[src/rtl/usb_tx_pkg.sv]
// usb_tx_pkg: shared state codes and protocol constants for the USB transmit encoder
package usb_tx_pkg;
  localparam logic [2:0] ST_IDLE    = 3'd0;
  localparam logic [2:0] ST_SYNC    = 3'd1;
  localparam logic [2:0] ST_DATA    = 3'd2;
  localparam logic [2:0] ST_EOP_SE0 = 3'd3;
  localparam logic [2:0] ST_EOP_J   = 3'd4;
  localparam logic [7:0] SYNC_BYTE    = 8'h80;
  localparam int         STUFF_LIMIT  = 6;
  localparam int         EOP_SE0_BITS = 2;
endpackage

[src/rtl/usb_tx_bit_timer.sv]
// usb_tx_bit_timer: divides clk into USB bit times, strobing on the last cycle of each bit
module usb_tx_bit_timer #(
  parameter int BIT_CLKS = 8
) (
  input  logic clk,
  input  logic n_rst,
  input  logic i_clear,
  output logic o_bit_strobe
);
  logic [3:0] r_count;
  assign o_bit_strobe = !i_clear && r_count == 4'(BIT_CLKS - 1);
  // free-running 0..BIT_CLKS-1 count, parked at zero while the line is idle
  always_ff @(posedge clk) begin
    if (n_rst || i_clear) r_count <= 4'd0;
    else r_count <= o_bit_strobe ? 4'd0 : r_count + 4'd1;
  end
endmodule

[src/rtl/usb_tx_encoder.sv]
// usb_tx_encoder: full-speed USB packet serializer with SYNC, bit stuffing, NRZI and EOP
module usb_tx_encoder
  import usb_tx_pkg::*;
#(
  parameter int BIT_CLKS = 8
) (
  input  logic       clk,
  input  logic       n_rst,
  input  logic       tx_start,
  input  logic [7:0] tx_data,
  input  logic       tx_data_valid,
  input  logic       tx_last,
  output logic       tx_data_ready,
  output logic       tx_busy,
  output logic       tx_done,
  output logic       tx_error,
  output logic       dplus_out,
  output logic       dminus_out
);
  logic [2:0] r_state;
  logic [7:0] r_shift;
  logic [2:0] r_bit_cnt;
  logic [2:0] r_ones;
  logic [7:0] r_hold;
  logic       r_hold_full;
  logic       r_hold_last;
  logic       r_cur_last;
  logic       r_err;
  logic       r_line;
  logic       r_se0;
  logic       r_done;
  logic       r_error;
  logic       w_strobe;
  logic       w_shifting;
  logic       w_stuff;
  logic       w_mid;
  logic       w_load;
  logic       w_bit;
  logic       w_accept;

  usb_tx_bit_timer #(.BIT_CLKS(BIT_CLKS)) u_timer (
    .clk          (clk),
    .n_rst        (n_rst),
    .i_clear      (r_state == ST_IDLE),
    .o_bit_strobe (w_strobe)
  );

  // SYNC and DATA share one shifter: SYNC is just a preloaded byte that never ends a packet
  assign w_shifting = r_state == ST_SYNC || r_state == ST_DATA;
  assign w_stuff    = r_ones == 3'(STUFF_LIMIT);
  assign w_mid      = r_bit_cnt != 3'd7;
  assign w_load     = !w_stuff && !w_mid && (r_state == ST_SYNC || !r_cur_last) && r_hold_full;
  assign w_bit      = w_stuff ? 1'b0 : w_mid ? r_shift[r_bit_cnt + 3'd1] : r_hold[0];
  assign w_accept   = tx_data_valid && !r_hold_full;

  assign tx_data_ready = !r_hold_full;
  assign tx_busy       = r_state != ST_IDLE;
  assign tx_done       = r_done;
  assign tx_error      = r_error;
  assign dplus_out     = !r_se0 && r_line;
  assign dminus_out    = !r_se0 && !r_line;

  // one-byte holding register between upstream and the shifter
  always_ff @(posedge clk) begin
    if (n_rst) begin
      r_hold      <= 8'd0;
      r_hold_full <= 1'b0;
      r_hold_last <= 1'b0;
    end else if (w_accept) begin
      r_hold      <= tx_data;
      r_hold_full <= 1'b1;
      r_hold_last <= tx_last;
    end else if (w_strobe && w_shifting && w_load) begin
      r_hold_full <= 1'b0;
    end
  end

  // packet sequencer: picks the next line symbol at every bit boundary
  always_ff @(posedge clk) begin
    if (n_rst) begin
      r_state    <= ST_IDLE;
      r_shift    <= 8'd0;
      r_bit_cnt  <= 3'd0;
      r_ones     <= 3'd0;
      r_cur_last <= 1'b0;
      r_err      <= 1'b0;
      r_line     <= 1'b1;
      r_se0      <= 1'b0;
      r_done     <= 1'b0;
      r_error    <= 1'b0;
    end else begin
      r_done  <= 1'b0;
      r_error <= 1'b0;
      if (r_state == ST_IDLE) begin
        if (tx_start) begin
          r_state    <= ST_SYNC;
          r_shift    <= SYNC_BYTE;
          r_bit_cnt  <= 3'd0;
          r_ones     <= {2'd0, SYNC_BYTE[0]};
          r_line     <= SYNC_BYTE[0];
          r_cur_last <= 1'b0;
          r_err      <= 1'b0;
        end
      end else if (w_strobe) begin
        if (w_shifting) begin
          if (w_stuff || w_mid || w_load) begin
            r_line <= w_bit ? r_line : !r_line;
            r_ones <= w_bit ? r_ones + 3'd1 : 3'd0;
            if (w_mid && !w_stuff) r_bit_cnt <= r_bit_cnt + 3'd1;
            if (w_load) begin
              r_shift    <= r_hold;
              r_bit_cnt  <= 3'd0;
              r_cur_last <= r_hold_last;
              r_state    <= ST_DATA;
            end
          end else begin
            r_state   <= ST_EOP_SE0;
            r_se0     <= 1'b1;
            r_bit_cnt <= 3'd0;
            r_err     <= !(r_state == ST_DATA && r_cur_last);
          end
        end else if (r_state == ST_EOP_SE0) begin
          if (r_bit_cnt == 3'(EOP_SE0_BITS - 1)) begin
            r_state <= ST_EOP_J;
            r_se0   <= 1'b0;
            r_line  <= 1'b1;
          end else begin
            r_bit_cnt <= r_bit_cnt + 3'd1;
          end
        end else begin
          r_state <= ST_IDLE;
          r_done  <= 1'b1;
          r_error <= r_err;
          r_err   <= 1'b0;
        end
      end
    end
  end
endmodule

[config.mk]
export PLATFORM = asap7
export DESIGN_NAME = usb_tx_encoder
export DESIGN_NICKNAME = d
export VERILOG_FILES = /design/src/rtl/usb_tx_pkg.sv /design/src/rtl/usb_tx_bit_timer.sv /design/src/rtl/usb_tx_encoder.sv
export SDC_FILE = /design/constraint.sdc
export NUM_CORES = 1
export LEC_CHECK = 0
export ABC_AREA = 1
export BUFFER_PORTS_ARGS = -buffer_cell BUFx2_ASAP7_75t_R
export CAP_MARGIN = 40
export CELL_PAD_IN_SITES_DETAIL_PLACEMENT = 1
export CELL_PAD_IN_SITES_GLOBAL_PLACEMENT = 1
export CORE_ASPECT_RATIO = 0.9
export CORE_UTILIZATION = 38
export CORNER = WC
export CTS_CLUSTER_DIAMETER = 20
export DETAILED_ROUTE_END_ITERATION = 8
export HOLD_SLACK_MARGIN = 5.0
export PLACE_DENSITY = 0.78
export REMOVE_ABC_BUFFERS = 1
export SYNTH_ARGS = -nofsm -noshare
export SYNTH_HDL_FRONTEND = slang
export SYNTH_SLANG_ARGS = --single-unit
[constraint.sdc]
# times in ps, capacitances in fF
create_clock -name clk -period 428 [get_ports clk]
set_clock_uncertainty 15 [all_clocks]
set_input_delay 64.2 -clock clk [delete_from_list [all_inputs] [get_ports clk]]
set_output_delay 64.2 -clock clk [all_outputs]
set_load 2 [all_outputs]
==> flow_metrics.env, run 1 <==
export IMPL_status="finished, final reports clean"
export IMPL_ys_warnings_count=1
export IMPL_die_area_um2=122
export IMPL_grt_start_max_net_pins=19
export IMPL_clockRootBuffer="BUFx2"
export IMPL_rows=31
export IMPL_clock_sinks=36
export IMPL_core_um2=79.1
export IMPL_cp_max_fo=5
export IMPL_synth_seq_area_share_pct=33.9
export IMPL_areaGrowthSynthToFinish_pct=23.0
export IMPL_drcViolationCount=0
export IMPL_p_clk_share_pct=16.5
export IMPL_cts_buffers=5
export IMPL_pwr_share_comb_pct=56.5
export IMPL_p_seq_share_pct=26.9
export IMPL_synth_top_cell_area_share_pct=33.9
export IMPL_p_sw_uw=153
export IMPL_drt_iter0_markers=30
export IMPL_die_x_um=11.5
export IMPL_gr_total_overflow=0
export IMPL_gp_congestion=0.553
export IMPL_cts_tree="built"
export IMPL_crit_buf_inv=3
export IMPL_wl_per_cell_um=1.61
export IMPL_regArea_um2=10.5
export IMPL_dr_pass1_iters=5
export IMPL_post_dp_cell_area_um2=34.1
export IMPL_port_buffers=18
export IMPL_critPathRequiredTime_ps=478
export IMPL_start_util_pct=39.2
export IMPL_path_cells="AND3x4 > BUFx6f > NOR2x2 > BUFx6f > NOR2x2 > AOI21x1 > OAI21x1 > BUFx3 > AOI211x1"
export IMPL_multi_input_area_um2=17.6
export IMPL_final_cell_count_no_fill=364
export IMPL_dieHeight_um=10.6
export IMPL_ant_nets=0
export IMPL_synthTopCellsByArea="DFFHQNx1 (34%), NAND2x1 (8.2%), NOR2x1 (6.8%), AOI21x1 (4.9%), OAI21x1 (4.1%)"
export IMPL_avgViaCountPerCell=5.89
export IMPL_post_synth_cell_area_avg_um2=0.125
export IMPL_max_stage_delay_ps=106
export IMPL_grt_pass1_vias=2055
export IMPL_antenna_cells=0
export IMPL_swShare_pct=38.9
export IMPL_power_density_nw_per_um2=10300
export IMPL_placed_cells=331
export IMPL_cp_arrival_ps=476
export IMPL_finalCriticalPeriod_ps=427
export IMPL_hold_class="in2reg"
export IMPL_hpwl_um=423
export IMPL_setup_worst_path_start_class="register"
export IMPL_setup_viol=0
export IMPL_final_hold_viol_count=0
export IMPL_reg2reg_slack_ps=1
export IMPL_netlist_instances=248
export IMPL_io_pins=19
export IMPL_dr_total_vias=2145
export IMPL_slew_headroom_pct=47.0
export IMPL_ys_ff_latch=36
export IMPL_synth_top_area_cell="DFFHQNx1"
export IMPL_grt_pass1_wl_um=944
export IMPL_ys_types=30
export IMPL_fmax_mhz=2340
export IMPL_final_layout_size_suffix_gt1_share_pct=44.7
export IMPL_internal_power_uw=240
export IMPL_htreeDepth=2
export IMPL_finalInstanceArea_um2=38.1
export IMPL_crit_type="reg2reg"
export IMPL_rr_worst_depth=9
export IMPL_syn_area_um2=31.0
export IMPL_hold_depth=2
export IMPL_cap_violations=0
export IMPL_cts_max_path_buffers=2
export IMPL_tightest_slew_ps=170
export IMPL_critical_path_depth=9
export IMPL_end_kind="register"
export IMPL_worst_path_max_delay_cell="DFFHQNx1"
export IMPL_crit_family="flip-flops"
export IMPL_irDropWorstVdd_uv=3330
export IMPL_final_nets=314
export IMPL_clkTransAtPathRegs_ps=60
export IMPL_clk_latency_ps=81
export IMPL_p_leak_nw=478
export IMPL_nFillCells=527
export IMPL_grtUsageTotal_pct=5.98
export IMPL_maxSlewViolCount=0
export IMPL_routed_wl_um=587
export IMPL_grt_setup_unrepaired="yes"
export IMPL_finalCritPeriodShare_pct=99.7
==> state kept, by name, indices dropped and copies added (netlist names), 3 cells and up <==
| name | flops |
|---|---|
| r_state | 3 |
| r_hold | 8 |
| r_ones | 3 |
| r_bit_cnt | 3 |
| u_timer.r_count | 4 |
| r_shift | 7 |
==> metrics by stage <==
step	utilization (%)	hold slack (ps)	setup TNS, ps	power [mW]	worst slack [ps]
after floorplan	-	40.5	-319	0.237	-35.3
after global routing	48.2	5.21	-60.5	0.406	-13.7
after detailed placement	43.1	85.1	0	0.278	1.04
after CTS	45.4	6.64	-28.0	0.358	-10.2
after global placement	43.1	82.3	0	0.275	3.69
final	48.2	10.1	0	0.393	1.11
==> cells by family (layout without fill, tap and decap cells) <==
logic type	count (synthesis)	after routing	synth area share, %
buf+inv	52	106	10.7
flops	36	36	33.9
compound gates	57	57	21.0
xor+xnor	3	3	1.55
simple gates	100	100	33.0
==> power by group through the flow <==
stage / registers (mW) / logic, mW / clock network [mW]
after floorplan: 0.114 / 0.123 / 0
after global placement: 0.111 / 0.164 / 0
after detailed placement: 0.111 / 0.166 / 0
after CTS: 0.105 / 0.187 / 0.0653
after global routing: 0.107 / 0.231 / 0.0682
final: 0.106 / 0.222 / 0.0650
==> layout by cell type, fill, tap and decap left out, types with 7 or more instances in the layout <==
cell      count
AND2x2        9
AND3x1        8
AOI21x1      13
BUFx2        52
BUFx3         8
BUFx6f        8
DFFHQNx1     36
INVx1        26
NAND2x1      29
NOR2x1       24
NOR2x2        7
OA211x2      10
OA21x2       12
OAI21x1      11
==> final timing paths <==
check                     to        from
setup / recovery  r_state[1]  r_state[2]
hold / removal     r_hold[4]  tx_data[4]
setup reg to reg  r_state[1]  r_state[2]
hold reg to reg     tx_error       r_err
==> Yosys cell counts, drive strengths merged <==
cell type / n
AOI21: 13
BUF: 19
OR2: 1
NOR3: 1
NAND2: 33
AO21: 6
AND2: 11
OR4: 4
XOR2: 2
AOI211: 2
OR3: 3
DFFHQN: 36
NOR2: 31
AND4: 1
OAI22: 1
AND3: 9
OA21: 12
INV: 33
OAI21: 11
OA211: 10
NAND3: 6
XNOR2: 1
AOI22: 2
==> worst register-to-register path: stages, from the launching register on <==
cell and delay, ps:
DFFHQNx1 106, AND3x4 58, BUFx6f 29, NOR2x2 21, BUFx6f 32, NOR2x2 21
AOI21x1 30, OAI21x1 39, BUFx3 40, AOI211x1 21
==> routing by layer <==
layer / wire length [µm] / vias to the layer above / GRT usage, %
M5: 14 / 0 / 1.77
M7: 0 / - / 0
M2: 252 / 1180 / 13.2
M3: 294 / 61 / 12.2
M4: 26 / 9 / 1.79
M1: - / 895 / -
M6: 0 / 0 / 0
==> area by class of cell <==
type	count	share of cell area, %
clock buffers	7	2.64
well taps	62	4.74
multi-input cells	160	46.2
repair buffers	65	14.5
inverters	33	4.20
flip-flops and latches	36	27.5
clock inverters	1	0.191
==> repair_timing <==
item	CTS	global route
resized for setup	16	21
setup buffers	4	14
pin swaps	4	14
hold buffers	0	7
endpoints found under the hold margin	0	7
setup endpoints to repair	16	12
Note: power is estimated with default switching activity, not from simulation.
==> run 2, diff against run 1 <==
--- a/config.mk
+++ b/config.mk
@@ -6,7 +6,7 @@
 export NUM_CORES = 1
 export LEC_CHECK = 0
 export ABC_AREA = 1
-export BUFFER_PORTS_ARGS = -buffer_cell BUFx2_ASAP7_75t_R
+export BUFFER_PORTS_ARGS = -buffer_cell BUFx3_ASAP7_75t_R
 export CAP_MARGIN = 40
 export CELL_PAD_IN_SITES_DETAIL_PLACEMENT = 1
 export CELL_PAD_IN_SITES_GLOBAL_PLACEMENT = 1
==> run 2 against run 1 <==
  * Worst hold slack better by 7.1 ps
  * Die area stayed put
  * Worst setup slack better by 3.9 ps
  * Global-route usage is 0.32 points lower
  * Flip-flop and latch count stayed put
  * Power is 10% lower
  * Critical path depth stayed put
  * Combinational power is 6% lower
  * Final cell count is 0.55% lower
  * Wire length is 2.2% lower
  * Clock power is 38% lower
==> flow_metrics.env, run 2 (synthesis gave the netlist of run 1 again) <==
export IMPL_status="finished, final reports clean"
export IMPL_reg_largest_list="r_hold (8), r_shift (7), u_timer.r_count (4)"
export IMPL_cts_tree="built"
export IMPL_avgViaCountPerCell=5.92
export IMPL_grt_pass1_wl_um=902
export IMPL_irDropWorstVdd_uv=2560
export IMPL_setup_slack_ps=5.02
export IMPL_path_cells="BUFx3 > BUFx3 > NAND3x1 > NAND2x2 > NAND2x2 > INVx2 > AO21x2 > NOR2x1 > OA21x2"
export IMPL_crit_type="reg2reg"
export IMPL_clockRootBuffer="BUFx2"
export IMPL_regMostFlops="r_hold"
export IMPL_fmax_mhz=2360
export IMPL_drcViolationCount=0
export IMPL_end_kind="register"
export IMPL_final_hold_viol_count=0
export IMPL_final_common_cell="DFFHQNx1"
export IMPL_crit_family="simple AND/OR/NAND/NOR gates"
export IMPL_rows=31
export IMPL_setup_worst_path_start_class="register"
export IMPL_critPathRequiredTime_ps=474
export IMPL_port_buffers=18
export IMPL_p_total_uw=353
export IMPL_max_stage_delay_ps=97
export IMPL_slew_headroom_pct=63.5
export IMPL_power_density_nw_per_um2=9450
export IMPL_routed_top_layer="M5"
export IMPL_p_leak_nw=463
export IMPL_routedLengthm2_um=253
export IMPL_routed_wl_um=574
export IMPL_mostFrequentLayoutCells="DFFHQNx1 (36), BUFx2 (34), NAND2x1 (29), BUFx3 (29), INVx1 (27)"
export IMPL_ant_nets=0
export IMPL_hold_class="in2reg"
export IMPL_dr_pass1_iters=3
export IMPL_cp_max_fo=8
export IMPL_die_x_um=11.5
export IMPL_htreeDepth=2
export IMPL_largest_reg_flops=8
export IMPL_antenna_cells=0
export IMPL_wl_per_cell_um=1.59
export IMPL_gr_total_overflow=0
export IMPL_die_area_um2=122
export IMPL_whs_ps=17.2
export IMPL_final_nets=312
export IMPL_start_util_pct=39.2
export IMPL_final_util_pct=47.2
export IMPL_grt_start_max_net_pins=19
export IMPL_finalCriticalPeriod_ps=423
export IMPL_dpl_worst_slack_ps=6.11
export IMPL_grt_pass1_vias=2017
export IMPL_hpwl_um=412
export IMPL_setup_viol=0
export IMPL_areaGrowthSynthToFinish_pct=20.4
export IMPL_core_um2=79.1
export IMPL_gp_congestion=0.581
export IMPL_finalCritPeriodShare_pct=98.8
export IMPL_worst_path_max_delay_cell="DFFHQNx1"
export IMPL_dieHeight_um=10.6
export IMPL_drt_iter0_markers=36
export IMPL_grtUsageTotal_pct=5.66
export IMPL_clock_sinks=36
export IMPL_wl_m4_um=36
export IMPL_maxSlewViolCount=0
export IMPL_io_pins=19
export IMPL_cts_buffers=5
export IMPL_crit_buf_inv=3
export IMPL_grt_setup_unrepaired="yes"
export IMPL_clkTransAtPathRegs_ps=59
export IMPL_wl_m3_um=270
export IMPL_tightest_slew_ps=117
export IMPL_clk_latency_ps=80
export IMPL_dr_total_vias=2142
export IMPL_final_layout_size_suffix_gt1_share_pct=43.7
export IMPL_cp_arrival_ps=469
export IMPL_cts_max_path_buffers=2
export IMPL_cap_violations=0
[run 2: cell types whose count changed in the layout (fill, tap and decap cells not counted), sizes merged]
cell  previous run  this run
INV             34        36
BUF             72        68
[run 2: final timing paths]
check | slack, ps | depth (start not counted) | start | to
worst max-delay path | 5 | 9 | r_state[2] | r_shift[3]
worst min-delay path | 17 | 3 | n_rst | r_ones[1]
worst max register to register | 5 | 9 | r_state[2] | r_shift[3]
worst min register to register | 83 | 2 | u_timer.r_count[3] | u_timer.r_count[3]
[run 2: metrics by stage]
step / setup TNS [ps] / instances / instance area (µm²)
4_1_cts: -4.15 / 347 / 35.7
3_3_place_gp: 0 / 330 / 34.3
3_5_place_dp: 0 / 330 / 34.3
2_1_floorplan: -319 / 229 / 29.2
5_1_grt: -112 / 362 / 37.3
6_report: 0 / 362 / 37.3
[run 2: worst reg2reg max path: cells and delay by family (launching register included)]
family          cells  stage delay [ps]
compound gates      2               95
buf+inv             3               92
simple gates        4              107
flops               1               97
[run 2: what timing repair did]
action                                  CTS  global route
resized for setup                         7            16
pin swaps                                 1            11
endpoints found under the hold margin    13             5
hold buffers                              6             5
endpoints found under the setup margin    8            12
setup buffers                             3            10
[run 2: layout make-up]
| cell class | count | area (µm²) |
|---|---|---|
| clock buffer | 5 | 0.365 |
| clock inverter | 3 | 0.219 |
| tap | 62 | 1.81 |
| sequential | 36 | 10.5 |
| fill | 541 | 41.8 |
| multi-input combinational | 160 | 17.5 |
| inverter | 33 | 1.56 |
| timing repair buffer | 63 | 5.38 |
[run 2: layer usage]
metal | GRT usage, % | vias up
M1 | - | 892
M2 | 12.8 | 1174
M3 | 11.2 | 66
M4 | 1.83 | 10
M5 | 1.63 | 0
M6 | 0 | 0
M7 | 0 | -
[run 2: power by group]
group          switching [mW]  total, mW  internal [mW]
sequential            0.00828      0.105         0.0969
clock                  0.0281     0.0400         0.0118
combinational           0.109      0.208         0.0984
total                   0.145      0.353          0.207
==> run 3, diff against run 2 <==
--- a/config.mk
+++ b/config.mk
@@ -17,6 +17,7 @@
 export DETAILED_ROUTE_END_ITERATION = 8
 export HOLD_SLACK_MARGIN = 5.0
 export PLACE_DENSITY = 0.78
+export RECOVER_POWER = 100
 export REMOVE_ABC_BUFFERS = 1
 export SYNTH_ARGS = -nofsm -noshare
 export SYNTH_HDL_FRONTEND = slang
==> run 3 against run 2 <==
  * Power about the same
  * First-iteration DRC count is the same
  * Critical path depth unchanged
  * Count of clock-buffer cells in the layout unchanged
  * Worst hold slack unchanged
  * Clock power barely moved
  * Via count unchanged
  * Critical endpoint unchanged
==> flow_metrics.env, run 3 (synthesis gave the netlist of run 1 again) <==
export IMPL_reg_largest_list="r_hold (8), r_shift (7), u_timer.r_count (4)"
export IMPL_clock_sinks=36
export IMPL_cp_arrival_ps=469
export IMPL_final_util_pct=47.2
export IMPL_irDropWorstVdd_uv=2560
export IMPL_ant_nets=0
export IMPL_internal_power_uw=207
export IMPL_avgViaCountPerCell=5.92
export IMPL_cap_violations=0
export IMPL_power_density_nw_per_um2=9460
export IMPL_grt_setup_unrepaired="yes"
export IMPL_final_nets=312
export IMPL_cts_tree="built"
export IMPL_final_layout_size_suffix_gt1_share_pct=43.7
export IMPL_gr_total_overflow=0
export IMPL_grt_pass1_wl_um=902
export IMPL_dr_total_vias=2142
export IMPL_dr_pass1_iters=3
export IMPL_setup_viol=0
export IMPL_status="finished, final reports clean"
export IMPL_final_setup_tns_ps=0
export IMPL_p_leak_nw=460
export IMPL_critPathRequiredTime_ps=474
export IMPL_regArea_um2=10.5
export IMPL_largest_reg_flops=8
export IMPL_wl_m3_um=270
export IMPL_p_sw_uw=145
export IMPL_port_buffers=18
export IMPL_finalCritPeriodShare_pct=98.8
export IMPL_maxSlewViolCount=0
export IMPL_clkTransAtPathRegs_ps=59
export IMPL_core_um2=79.1
export IMPL_cp_max_fo=8
export IMPL_antenna_cells=0
export IMPL_wl_m4_um=36
export IMPL_finalCriticalPeriod_ps=423
export IMPL_dieHeight_um=10.6
export IMPL_post_dp_cell_area_um2=34.3
export IMPL_grtUsageTotal_pct=5.66
export IMPL_areaGrowthSynthToFinish_pct=20.3
export IMPL_cts_buffers=5
export IMPL_gp_congestion=0.581
export IMPL_hold_class="in2reg"
export IMPL_drt_iter0_markers=36
export IMPL_setup_worst_path_start_class="register"
export IMPL_finalInstanceArea_um2=37.3
export IMPL_htreeDepth=2
export IMPL_clk_latency_ps=80
export IMPL_slew_headroom_pct=63.5
export IMPL_p_total_uw=353
export IMPL_pwr_share_comb_pct=58.8
export IMPL_clockRootBuffer="BUFx2"
export IMPL_cts_max_path_buffers=2
export IMPL_whs_ps=17.2
export IMPL_grt_pass1_vias=2017
export IMPL_die_area_um2=122
export IMPL_final_hold_viol_count=0
export IMPL_routedLengthm2_um=253
export IMPL_routed_wl_um=574
export IMPL_wl_per_cell_um=1.59
export IMPL_tightest_slew_ps=117
export IMPL_hpwl_um=412
export IMPL_p_clk_share_pct=11.3
export IMPL_routed_top_layer="M5"
export IMPL_swShare_pct=41.1
export IMPL_rows=31
export IMPL_fmax_mhz=2360
export IMPL_crit_type="reg2reg"
export IMPL_end_kind="register"
export IMPL_p_seq_share_pct=29.8
export IMPL_io_pins=19
export IMPL_grt_start_max_net_pins=19
export IMPL_start_util_pct=39.2
export IMPL_nFillCells=539
export IMPL_multi_input_area_um2=17.5
export IMPL_die_x_um=11.5
export IMPL_mostFrequentLayoutCells="BUFx2 (36), DFFHQNx1 (36), NAND2x1 (29)"
export IMPL_regMostFlops="r_hold"
export IMPL_drcViolationCount=0
[run 3: cell count changes in the layout (fill, tap and decap cells not counted)]
cell,change
BUFx2,+2
BUFx3,-2
[run 3: worst max-delay path: stages (launching register included)]
cell      delay (ps)
DFFHQNx1          97
BUFx3             43
BUFx3             30
NAND3x1           32
NAND2x2           24
NAND2x2           26
INVx2             18
AO21x2            60
NOR2x1            23
OA21x2            35
[run 3: worst paths after layout]
kind / start / endpoint / slack [ps] / cells after the start
setup / recovery: r_state[2] / r_shift[3] / 5 / 9
hold / removal: n_rst / r_ones[1] / 17 / 3
setup reg to reg: r_state[2] / r_shift[3] / 5 / 9
hold reg to reg: u_timer.r_count[3] / u_timer.r_count[3] / 83 / 2
[run 3: per-stage QoR]
step | instances | worst slack, ps
5_1_grt | 362 | -14.5
2_1_floorplan | 229 | -35.3
3_3_place_gp | 330 | 13.4
4_1_cts | 347 | -3.51
3_5_place_dp | 330 | 6.11
6_report | 362 | 5.02
[run 3: what timing repair did]
item / 4_1_cts / 5_1_grt
endpoints found under the hold margin: 13 / 5
gates resized for setup: 7 / 16
setup endpoints to repair: 8 / 12
pin swaps: 1 / 11
setup buffers: 3 / 10
hold buffers: 6 / 5
[run 3: power groups by stage]
| stage | clock, mW | combinational (mW) | sequential (mW) |
|---|---|---|---|
| 5_1_grt | 0.0431 | 0.217 | 0.106 |
| 3_3_place_gp | 0 | 0.167 | 0.111 |
| 2_1_floorplan | 0 | 0.123 | 0.114 |
| 4_1_cts | 0.0406 | 0.180 | 0.105 |
| 6_report | 0.0400 | 0.208 | 0.105 |
| 3_5_place_dp | 0 | 0.169 | 0.111 |
[run 3: cell type report]
| class | count | share of cell area, % |
|---|---|---|
| Multi-Input combinational cell | 160 | 46.9 |
| Tap cell | 62 | 4.85 |
| Clock buffer | 5 | 0.977 |
| Sequential cell | 36 | 28.1 |
| Clock inverter | 3 | 0.586 |
| Inverter | 33 | 4.18 |
| Timing Repair Buffer | 63 | 14.3 |
[run 3: layer usage]
layer	vias up	global-route usage, %
M2	1174	12.8
M7	-	0
M3	66	11.2
M4	10	1.83
M5	0	1.63
M1	892	-
M6	0	0
